[src/rtl/ctrl_pkg_xcvr_param.sv]
// ---------------------------------------------------------------------------
// ctrl_pkg_xcvr_param
//   Control-package transceiver for the FPGA control link. TX serialises one
//   PKG_W-bit package followed by a constant PAD_W-bit trailer, MSB first,
//   LANE_W bits per beat. RX deserialises frames framed by ctrl_rx_dv, checks
//   the length and trailer, and compares a good payload against the last
//   transmitted package so that a loopback can self-test the link.
//
// Ports
//   sys_clk, rst        clock (rising edge), synchronous active-high reset
//   tx_start            one-cycle start request (ignored while busy)
//   tx_package_i        payload, captured when a start is accepted
//   tx_busy, tx_done    frame shifting out / sticky completion flag
//   ctrl_tx_clk         forwarded clock (~sys_clk)
//   ctrl_tx_data/_en    TX lane and beat-valid
//   ctrl_rx_data/_dv    RX lane and beat-valid (one contiguous run per frame)
//   rx_package_o        last good received payload
//   rx_good, rx_err     verdict on the last frame (mutually exclusive)
//   rx_match            last good payload equals the last transmitted one
//   rx_bit_cnt_o        bits received in the current/last frame, saturating
// ---------------------------------------------------------------------------
module ctrl_pkg_xcvr_param #(
   parameter int unsigned      PKG_W   = 128,
   parameter int unsigned      LANE_W  = 2,
   parameter int unsigned      PAD_W   = 16,
   parameter logic [PAD_W-1:0] PAD_VAL = {PAD_W{1'b1}},
   parameter int unsigned      CNT_W   = 16
) (
   input  logic              sys_clk,
   input  logic              rst,
   input  logic              tx_start,
   input  logic [PKG_W-1:0]  tx_package_i,
   output logic              tx_busy,
   output logic              tx_done,
   output logic              ctrl_tx_clk,
   output logic [LANE_W-1:0] ctrl_tx_data,
   output logic              ctrl_tx_en,
   input  logic [LANE_W-1:0] ctrl_rx_data,
   input  logic              ctrl_rx_dv,
   output logic [PKG_W-1:0]  rx_package_o,
   output logic              rx_good,
   output logic              rx_err,
   output logic              rx_match,
   output logic [CNT_W-1:0]  rx_bit_cnt_o
);

   localparam int unsigned FRAME_W = PKG_W + PAD_W;
   localparam int unsigned BEATS   = FRAME_W / LANE_W;
   localparam int unsigned BCNT_W  = $clog2(BEATS + 1);

   localparam logic [BCNT_W-1:0] BEATS_LD  = BCNT_W'(BEATS);
   localparam logic [BCNT_W-1:0] BEAT_ONE  = BCNT_W'(1);
   localparam logic [CNT_W:0]    LANE_INC  = (CNT_W + 1)'(LANE_W);
   localparam logic [CNT_W-1:0]  LANE_CNT  = CNT_W'(LANE_W);
   localparam logic [CNT_W-1:0]  FRAME_CNT = CNT_W'(FRAME_W);

   typedef enum logic {TX_IDLE = 1'b0, TX_SHIFT = 1'b1} tx_state_e;
   typedef enum logic {RX_IDLE = 1'b0, RX_RECV  = 1'b1} rx_state_e;

   // Bit counter increment that sticks at all ones instead of wrapping.
   function automatic logic [CNT_W-1:0] sat_add(input logic [CNT_W-1:0] a);
      logic [CNT_W:0] sum;
      sum = {1'b0, a} + LANE_INC;
      if (sum[CNT_W]) begin
         sat_add = {CNT_W{1'b1}};
      end else begin
         sat_add = sum[CNT_W-1:0];
      end
   endfunction

   // ---------------- TX state ----------------
   tx_state_e           tx_state_q, tx_state_d;
   logic [FRAME_W-1:0]  tx_sr_q,    tx_sr_d;
   logic [BCNT_W-1:0]   tx_beat_q,  tx_beat_d;
   logic [PKG_W-1:0]    tx_ref_q,   tx_ref_d;
   logic                tx_busy_q,  tx_busy_d;
   logic                tx_done_q,  tx_done_d;

   // ---------------- RX state ----------------
   rx_state_e           rx_state_q, rx_state_d;
   logic [FRAME_W-1:0]  rx_sr_q,    rx_sr_d;
   logic [CNT_W-1:0]    rx_cnt_q,   rx_cnt_d;
   logic                rx_eof_q,   rx_eof_d;
   logic [PKG_W-1:0]    rx_pkg_q,   rx_pkg_d;
   logic                rx_good_q,  rx_good_d;
   logic                rx_err_q,   rx_err_d;
   logic                rx_match_q, rx_match_d;

   // TX next-state: load on an accepted start, then shift one beat per cycle.
   always_comb begin
      tx_state_d = tx_state_q;
      tx_sr_d    = tx_sr_q;
      tx_beat_d  = tx_beat_q;
      tx_ref_d   = tx_ref_q;
      tx_busy_d  = tx_busy_q;
      tx_done_d  = tx_done_q;
      case (tx_state_q)
         TX_IDLE: begin
            if (tx_start) begin
               tx_sr_d    = {tx_package_i, PAD_VAL};
               tx_ref_d   = tx_package_i;
               tx_beat_d  = BEATS_LD;
               tx_busy_d  = 1'b1;
               tx_done_d  = 1'b0;
               tx_state_d = TX_SHIFT;
            end else begin
               tx_busy_d  = 1'b0;
            end
         end
         TX_SHIFT: begin
            // Zeros shift in, so the lane reads 0 once the frame has left.
            tx_sr_d   = tx_sr_q << LANE_W;
            tx_beat_d = tx_beat_q - BEAT_ONE;
            if (tx_beat_q == BEAT_ONE) begin
               tx_busy_d  = 1'b0;
               tx_done_d  = 1'b1;
               tx_state_d = TX_IDLE;
            end else begin
               tx_busy_d  = 1'b1;
            end
         end
         default: begin
            tx_busy_d  = 1'b0;
            tx_state_d = TX_IDLE;
         end
      endcase
   end

   // RX next-state: collect beats while dv is high, judge the frame one cycle
   // after dv is first seen low.
   always_comb begin
      rx_state_d = rx_state_q;
      rx_sr_d    = rx_sr_q;
      rx_cnt_d   = rx_cnt_q;
      rx_eof_d   = 1'b0;
      rx_pkg_d   = rx_pkg_q;
      rx_good_d  = rx_good_q;
      rx_err_d   = rx_err_q;
      rx_match_d = rx_match_q;
      case (rx_state_q)
         RX_IDLE: begin
            if (ctrl_rx_dv) begin
               rx_good_d  = 1'b0;
               rx_err_d   = 1'b0;
               rx_sr_d    = {rx_sr_q[FRAME_W-LANE_W-1:0], ctrl_rx_data};
               rx_cnt_d   = LANE_CNT;
               rx_state_d = RX_RECV;
            end else begin
               rx_state_d = RX_IDLE;
            end
         end
         RX_RECV: begin
            if (ctrl_rx_dv) begin
               rx_sr_d  = {rx_sr_q[FRAME_W-LANE_W-1:0], ctrl_rx_data};
               rx_cnt_d = sat_add(rx_cnt_q);
            end else begin
               rx_eof_d   = 1'b1;
               rx_state_d = RX_IDLE;
            end
         end
         default: begin
            rx_state_d = RX_IDLE;
         end
      endcase
      // Verdict uses the pre-edge shift register and count, which are still
      // the finished frame even if a new frame starts on this same edge; the
      // verdict then takes precedence over that frame's flag clear.
      if (rx_eof_q) begin
         if ((rx_cnt_q == FRAME_CNT) && (rx_sr_q[PAD_W-1:0] == PAD_VAL)) begin
            rx_good_d  = 1'b1;
            rx_err_d   = 1'b0;
            rx_pkg_d   = rx_sr_q[FRAME_W-1 -: PKG_W];
            rx_match_d = (rx_sr_q[FRAME_W-1 -: PKG_W] == tx_ref_q);
         end else begin
            rx_good_d  = 1'b0;
            rx_err_d   = 1'b1;
         end
      end else begin
         rx_match_d = rx_match_q;
      end
   end

   // State registers for both directions with synchronous reset.
   always_ff @(posedge sys_clk) begin
      if (rst) begin
         tx_state_q <= TX_IDLE;
         tx_sr_q    <= '0;
         tx_beat_q  <= '0;
         tx_ref_q   <= '0;
         tx_busy_q  <= 1'b0;
         tx_done_q  <= 1'b0;
         rx_state_q <= RX_IDLE;
         rx_sr_q    <= '0;
         rx_cnt_q   <= '0;
         rx_eof_q   <= 1'b0;
         rx_pkg_q   <= '0;
         rx_good_q  <= 1'b0;
         rx_err_q   <= 1'b0;
         rx_match_q <= 1'b0;
      end else begin
         tx_state_q <= tx_state_d;
         tx_sr_q    <= tx_sr_d;
         tx_beat_q  <= tx_beat_d;
         tx_ref_q   <= tx_ref_d;
         tx_busy_q  <= tx_busy_d;
         tx_done_q  <= tx_done_d;
         rx_state_q <= rx_state_d;
         rx_sr_q    <= rx_sr_d;
         rx_cnt_q   <= rx_cnt_d;
         rx_eof_q   <= rx_eof_d;
         rx_pkg_q   <= rx_pkg_d;
         rx_good_q  <= rx_good_d;
         rx_err_q   <= rx_err_d;
         rx_match_q <= rx_match_d;
      end
   end

   assign ctrl_tx_clk  = ~sys_clk;
   assign ctrl_tx_data = tx_sr_q[FRAME_W-1 -: LANE_W];
   assign ctrl_tx_en   = tx_busy_q;
   assign tx_busy      = tx_busy_q;
   assign tx_done      = tx_done_q;
   assign rx_package_o = rx_pkg_q;
   assign rx_good      = rx_good_q;
   assign rx_err       = rx_err_q;
   assign rx_match     = rx_match_q;
   assign rx_bit_cnt_o = rx_cnt_q;

endmodule
[config.mk]
export PLATFORM = ihp-sg13g2
export DESIGN_NAME = ctrl_pkg_xcvr_param
export DESIGN_NICKNAME = d
export VERILOG_FILES = /design/src/rtl/ctrl_pkg_xcvr_param.sv
export SDC_FILE = /design/constraint.sdc
export NUM_CORES = 1
export LEC_CHECK = 0
export CORE_UTILIZATION = 30
export CTS_BUF_LIST = sg13g2_buf_8 sg13g2_buf_16
export DETAILED_ROUTE_END_ITERATION = 16
export DONT_BUFFER_PORTS = 1
export GPL_TIMING_DRIVEN = 0
export HOLD_SLACK_MARGIN = 0.06
export PLACE_DENSITY = 0.54
export SYNTH_ARGS = -nofsm -noshare
export SYNTH_HDL_FRONTEND = slang
export SYNTH_SLANG_ARGS = --single-unit
[constraint.sdc]
create_clock -name sys_clk -period 2.4 [get_ports sys_clk]
set_clock_uncertainty 0.05 [all_clocks]
set_input_delay 0.12 -clock sys_clk [delete_from_list [all_inputs] [get_ports sys_clk]]
set_output_delay 0.12 -clock sys_clk [all_outputs]
set_load 0.05 [all_outputs]
Yosys cells after proc, flatten, opt, wreduce, memory -nomap -nowiden
Index checks and enable logic that the tools add are counted.

cells by class
  equal/unequal tests = 9
  divide/modulo/power cells = 0
  $add $sub $neg = 2
  bitwise gates (word level) = 3
  shift-type cells = 0
  multiply operators = 0
  order comparisons = 0
  reduce and logical (&&, ||, !) cells = 8
  muxes and demuxes = 23

operators with widths
  operator                                          number
  two-way mux 144 bit                               2
  case mux 144 bit (2 select lines)                 1
  == test 128 bit                                   1
  two-way mux 16 bit                                3
  case mux 16 bit (2 select lines)                  1
  adder 16 x 2 -> 17 bit, second input constant     1
  == test 16 bit, second input constant             1
  == test 16 x 8 -> 1 bit, second input constant    1
  case mux 7 bit (2 select lines)                   1
  two-way mux 1 bit                                 12
  AND reduction 2 bit                               5
  == test 7 x 1 -> 1 bit, second input constant     1
  two-way mux 7 bit                                 1
  subtractor 7 x 1 -> 7 bit, second input constant  1
  != test 2 bit, second input constant              3
  != test 2 x 1 -> 1 bit, second input constant     2
  case mux 1 bit (2 select lines)                   2
  NOT 1 bit                                         3
  nonzero test 2 bit                                1
  OR reduction 2 bit                                1
  logical AND 1 bit                                 1

word-level totals
  memories = 0
  output and inout port bits = 153
  register bits after elaboration = 574
  ROM bits = 0
  bits in writable memories = 0
  bits in latches = 0
  input port bits = 134

Longest topological paths before layout
Gate-level depths: netlist of run 1.

  word-level depth = 4
  mapped depth = 11
  gate-level depth less buffers = 6

==> impl_metrics.env, run 1 <==
export IMPL_outcome="complete, but fails checks"
export IMPL_violations="max-fanout violations"
export IMPL_dp_cells=3915
export IMPL_crit_path_max_fanout=8
export IMPL_pin_count=287
export IMPL_drive_gt1_share_pct=3.52
export IMPL_synth_simple_gate_area_share_pct=21.5
export IMPL_maxCapViolCount=0
export IMPL_sw_frac_of_total_pct=17.0
export IMPL_cp_arrival_ns=2.32
export IMPL_die_area_um2=196000
export IMPL_ant_nets=0
export IMPL_vias=23178
export IMPL_htreeDepth=4
export IMPL_yosysSeqAreaShare_pct=55.7
export IMPL_cp_required_ns=2.56
export IMPL_final_common_cell="nand2_1"
export IMPL_grt_usage_pct=8.91
export IMPL_synth_comb_area_leader="simple AND/OR/NAND/NOR gates"
export IMPL_clkTransAtPathRegs_ns=0.03
export IMPL_hold_violations=0
export IMPL_layout_common_cells="nand2_1, a21oi_1, tiehi"
export IMPL_p_clk_share_pct=38.0
export IMPL_taps=0
export IMPL_slew_limit_headroom_pct=78.4
export IMPL_synth_mux_area_share_pct=0.109
export IMPL_core_um2=165000
export IMPL_p_seq_share_pct=56.4
export IMPL_end_kind="flop"
export IMPL_p_per_area_nw_per_um2=378
export IMPL_cts_tree="done"
export IMPL_cts_inserted_buffers=88
export IMPL_vdd_drop_max_mv=16.1
export IMPL_p_leak_nw=6720
export IMPL_crit_path_start_kind="flop"
export IMPL_max_clock_path_buffers=3
export IMPL_yosysWarnings=1
export IMPL_antenna_found_initial=10
export IMPL_grt_start_max_net_pins=17
export IMPL_worst_pin_slew_ns=0.541
export IMPL_netlist_area_um2=49800
export IMPL_pwr_share_comb_pct=5.6
export IMPL_worstSetupPathType="flop to flop"
export IMPL_die_x_um=442
export IMPL_routabilityCongestion=0.529
export IMPL_clockRootBuffer="buf_16"
export IMPL_switchingPower_w=0.00399
export IMPL_synthToLayoutAreaGrowth_pct=24.6
export IMPL_drc=0
export IMPL_synth_compound_area_share_pct=12.9
export IMPL_insertedDiodeCount=0
export IMPL_drtPass1Iterations=5
export IMPL_syn_inst=3139
export IMPL_grt_ovfl_total=0
export IMPL_synth_xor_area_share_pct=3.47
export IMPL_grt_first_pass_wirelength_um=192000
export IMPL_clock_fmax_ghz=0.464
export IMPL_dr_wl_metal3_um=63300
export IMPL_nNetsFinal=4273
export IMPL_wl_per_cell_um=33.0
export IMPL_p_int_w=0.0195
export IMPL_drv_fanout=1
export IMPL_vias_per_cell=5.59
export IMPL_period_needed_ns=2.16
export IMPL_synth_seq_cells=566
export IMPL_finalSetupViolCount=0
export IMPL_fin_crit_sh_pct=89.9
export IMPL_io_buffers=0
export IMPL_wl_um=137000
export IMPL_initialDrtViolationCount=1393
export IMPL_synth_cell_types=30
export IMPL_hold_path_class="input pin to flop"
export IMPL_wl_metal2_um=66700
export IMPL_finalNonFillerCells=4147
export IMPL_grt_pass1_vias=23388
export IMPL_rows=107
export IMPL_initial_core_util_pct=30.3
export IMPL_dp_hpwl_um=112000
export IMPL_avgSynthCellArea_um2=15.9
export IMPL_die_h_um=442
export IMPL_metal4_length_um=6700
export IMPL_tns_ns=0
export IMPL_drv_slew=0
export IMPL_clock_latency_ns=0.35
-- path summary, 6_finish.rpt --
path	startpoint	to	slack, ns	cells past startpoint
hold reg to reg	tx_sr_q[11]	tx_sr_q[13]	0.25	2
hold / removal	ctrl_rx_dv	rx_eof_q	0.17	4
setup / recovery	rx_bit_cnt_o[11]	rx_package_o[90]	0.24	13
setup reg to reg	rx_bit_cnt_o[11]	rx_package_o[90]	0.24	13
-- critical path, cell delays in order (launching register included) --
cell and delay [ns]:
dfrbpq_2 0.24, buf_4 0.11, or4_1 0.20, nor3_1 0.13, nand4_1 0.14, buf_2 0.11, nor4_1 0.13, buf_4 0.18
buf_8 0.10, buf_4 0.17, buf_8 0.11, buf_1 0.14, nand2_1 0.11, a21oi_1 0.09
-- sequential cells by signal, summed over array words and instances, names as in the netlist, 7 cells and up --
signal and cells:
tx_sr_q 136, tx_beat_q 7, rx_bit_cnt_o 16, rx_package_o 128
tx_ref_q 128, rx_sr_q 144
-- power by group through the flow --
stage | sequential (W) | combinational [W] | clock, W
after floorplan | 0.0133 | 0.000739 | 0.0000317
after global placement | 0.0133 | 0.00101 | 0.0000317
after detailed placement | 0.0133 | 0.00111 | 0.0000317
after CTS | 0.0132 | 0.00130 | 0.00900
after global routing | 0.0133 | 0.00146 | 0.00935
final | 0.0132 | 0.00132 | 0.00892
-- logic make-up (layout without fill, tap and decap cells) --
kind of cell              after synthesis  count (layout)
and+or+nand+nor                      1353            1353
AOI/OAI and AO/OA                     707             707
DFF                                   566             566
buffers and inverters                 390             833
xor gates and xnor gates              119             119
muxes                                   3               3
other                                   1             566
-- cell type report --
type                            instances  area, µm²
Multi-Input combinational cell       2182      18900
Clock inverter                          1       5.44
Buffer                                367       3030
Sequential cell                       566      27700
Timing Repair Buffer                  345       3710
Tie cell                              566       4110
Clock buffer                           97       4400
Inverter                               23        127
Fill cell                           10372     103000
-- synthesized netlist by cell type --
library cell	n	area (µm²)
nand2b_1	275	2490
o21ai_1	28	254
a22oi_1	1	10.8
buf_2	16	145
a221oi_1	2	29.0
or2_1	1	9.07
buf_16	1	45.4
buf_4	7	102
mux2_1	3	54.4
nand3_1	12	109
xor2_1	102	1480
nand4_1	19	207
nor2_1	150	1090
nand3b_1	2	25.4
nor3_1	22	200
dfrbpq_1	566	27700
nor4_2	2	43.5
or4_1	2	29.0
nor4_1	35	381
nand2_1	796	5780
buf_1	328	2380
tiehi	1	7.26
buf_8	15	354
and3_1	1	12.7
xnor2_1	17	247
inv_1	23	125
and4_1	1	14.5
nor2b_1	31	281
a21oi_1	676	6130
and2_1	4	36.3
-- metrics by stage --
step | instance area [µm²] | hold slack (ns) | total power, W | setup WS (ns) | util [%]
floorplan | 53900 | 0.176 | 0.0141 | 0.746 | -
global placement | 53900 | 0.182 | 0.0144 | 0.394 | 32.7
detailed placement | 55400 | 0.181 | 0.0145 | -0.235 | 33.7
CTS | 62000 | 0.108 | 0.0235 | 0.0116 | 37.7
global route | 62000 | 0.120 | 0.0241 | -0.00331 | 37.7
finish | 62000 | 0.167 | 0.0235 | 0.243 | 37.7
-- timing repair --
item                       4_1_cts  5_1_grt
setup endpoints to repair       78       81
setup buffers                    0        1
resized for setup                2        7
pin swaps                        0        1
hold endpoints to repair       260        0
hold buffers                   132        0
-- per-layer routing --
layer	track usage, %	share of wire (%)	up-vias
Metal4	0.749	4.9	28
Metal3	15.0	46	562
Metal1	-	-	12076
Metal2	20.4	49	10512
Metal5	0	0.14	-
Power figures use the tool's default switching activity.
==> run 2: changes to the inputs <==
MAX_ROUTING_LAYER = Metal4   (was unset)
==> run 2 against run 1 <==
- the run still ends with max-fanout violations unresolved
- die area unchanged
- largest cell class unchanged
- register-to-register slack about the same
- via count about the same
==> impl_metrics.env, run 2 (synthesized netlist as in run 1, its figures left out) <==
export IMPL_wl_metal2_um=66600
export IMPL_drc=0
export IMPL_crit_family="buffers and inverters"
export IMPL_worst_pin_slew_ns=0.547
export IMPL_hold_path_class="input pin to flop"
export IMPL_die_x_um=442
export IMPL_min_delay_start="ctrl_rx_dv"
export IMPL_ant_nets=0
export IMPL_path_cells="buf_4 > or4_1 > nor3_1 > nand4_1 > buf_2 > nor4_1 > buf_4 > buf_8 > buf_4 > buf_8 > buf_1 > nand2_1 > a21oi_1"
export IMPL_die_area_um2=196000
export IMPL_fillers=10367
export IMPL_top_regs="rx_sr_q: 144 flops, tx_sr_q: 136 flops"
export IMPL_clock_fmax_ghz=0.464
export IMPL_path_buf_inv=7
export IMPL_grt_ovfl_total=0
export IMPL_pin_count=287
export IMPL_antenna_found_initial=9
export IMPL_place_area_um2=55400
export IMPL_maxCapViolCount=0
export IMPL_final_area_um2=62100
export IMPL_die_h_um=442
export IMPL_finalSetupViolCount=0
export IMPL_grt_busiest_layer="Metal2"
export IMPL_rr_worst_depth=13
export IMPL_worstHoldPathCells=4
export IMPL_drv_fanout=1
export IMPL_initial_core_util_pct=30.3
export IMPL_crit_path_max_fanout=8
export IMPL_vdd_drop_max_mv=15.9
export IMPL_min_to="rx_eof_q"
export IMPL_slowest_stage="dfrbpq_2"
export IMPL_dp_hpwl_um=112000
export IMPL_slowest_delay_ns=0.25
export IMPL_reg2reg_from="rx_bit_cnt_o[11]"
export IMPL_fin_crit_sh_pct=89.8
export IMPL_dr_wl_metal3_um=63500
export IMPL_metal4_length_um=6770
export IMPL_wl_um=137000
export IMPL_grt_first_pass_wirelength_um=192000
export IMPL_clockRootBuffer="buf_16"
export IMPL_grt_pass1_vias=23533
export IMPL_grt_start_max_net_pins=17
export IMPL_p_leak_nw=6710
export IMPL_routabilityCongestion=0.676
export IMPL_hold_worst_slack_ns=0.172
export IMPL_clock_latency_ns=0.35
export IMPL_rr_endpoint="rx_package_o[99]"
export IMPL_crit_path_start_kind="flop"
export IMPL_worstSetupPathType="flop to flop"
export IMPL_wl_per_cell_um=32.9
export IMPL_max_clock_path_buffers=3
export IMPL_rows=107
export IMPL_drive_gt1_share_pct=3.52
export IMPL_clkTransAtPathRegs_ns=0.03
export IMPL_end_kind="flop"
export IMPL_core_um2=165000
export IMPL_final_common_cell="nand2_1"
export IMPL_layout_common_cells="nand2_1, a21oi_1, tiehi"
export IMPL_nNetsFinal=4273
export IMPL_violations="max-fanout violations"
export IMPL_tns_ns=0
export IMPL_largest_register="rx_sr_q"
export IMPL_use_metal3_pct=15.0
export IMPL_power_w=0.0235
export IMPL_metal4_usage_pct=0.760
export IMPL_p_per_area_nw_per_um2=378
export IMPL_largest_register_ff_count=144
export IMPL_drtPass1Iterations=5
export IMPL_drv_slew=0
export IMPL_htreeDepth=4
export IMPL_grt_usage_pct=12.3
export IMPL_cp_arrival_ns=2.33
export IMPL_hold_violations=0
export IMPL_vias_per_cell=5.57
export IMPL_io_buffers=0
export IMPL_period_needed_ns=2.16
export IMPL_outcome="complete, but fails checks"
export IMPL_vias=23160
export IMPL_cts_tree="done"
export IMPL_initialDrtViolationCount=1341
export IMPL_slew_limit_headroom_pct=78.2
export IMPL_gr_usage_metal2_pct=20.4
export IMPL_setup_reg_to_reg_worst_slack_ns=0.24
export IMPL_cts_inserted_buffers=88
export IMPL_synthToLayoutAreaGrowth_pct=24.7
export IMPL_cp_common_cell="buf_4"
export IMPL_cp_required_ns=2.57
export IMPL_taps=0
-- run 2: area by class of cell --
class	instances	area, µm²	share of cell area [%]
Antenna cell	10	54.4	0.0877
Buffer	367	3030	4.88
Clock buffer	97	4400	7.09
Clock inverter	1	5.44	0.00877
Inverter	23	127	0.205
Multi-Input combinational cell	2182	18900	30.5
Sequential cell	566	27700	44.7
Tie cell	566	4110	6.62
Timing Repair Buffer	345	3710	5.98
-- run 2: worst max path at each step --
stage / slack [ns] / from / endpoint / cells past startpoint
3_5_place_dp: -0.23 / rx_bit_cnt_o[11] / rx_package_o[109] / 12
2_1_floorplan: 0.75 / rx_bit_cnt_o[3] / rx_bit_cnt_o[13] / 11
6_report: 0.24 / rx_bit_cnt_o[11] / rx_package_o[99] / 13
4_1_cts: 0.01 / rx_bit_cnt_o[11] / rx_package_o[107] / 12
3_3_place_gp: 0.39 / rx_bit_cnt_o[11] / rx_package_o[90] / 10
5_1_grt: -0.01 / rx_bit_cnt_o[11] / rx_package_o[110] / 13
-- run 2: layer usage --
layer	vias up	share of wire (%)
Metal1	12078	-
Metal2	10552	49
Metal3	530	46
Metal4	0	4.9
Metal5	-	0
-- run 2: what timing repair did --
action / CTS / global route
pin swaps: 0 / 1
hold endpoints to repair: 260 / 0
endpoints found under the setup margin: 78 / 80
resized for setup: 2 / 7
hold buffers: 132 / 0
setup buffers: 0 / 1
cloned: 0 / 0
-- run 2: through the flow --
step | utilization, % | setup WS [ns] | cells
floorplan | - | 0.746 | 3704
global route | 37.7 | -0.0133 | 4157
finish | 37.7 | 0.245 | 4157
detailed placement | 33.7 | -0.235 | 3915
CTS | 37.7 | 0.0116 | 4145
global placement | 32.7 | 0.394 | 3704
-- run 2: tightest hold or removal path, delay by kind of cell --
family	cells	cell delay, ns
simple gates	2	0.15
buf+inv	2	0.26
-- run 2: report_power, final --
group	switching, W	internal, W	total, W
combinational	0.000818	0.000500	0.00132
sequential	0.000125	0.0131	0.0132
clock	0.00304	0.00587	0.00891
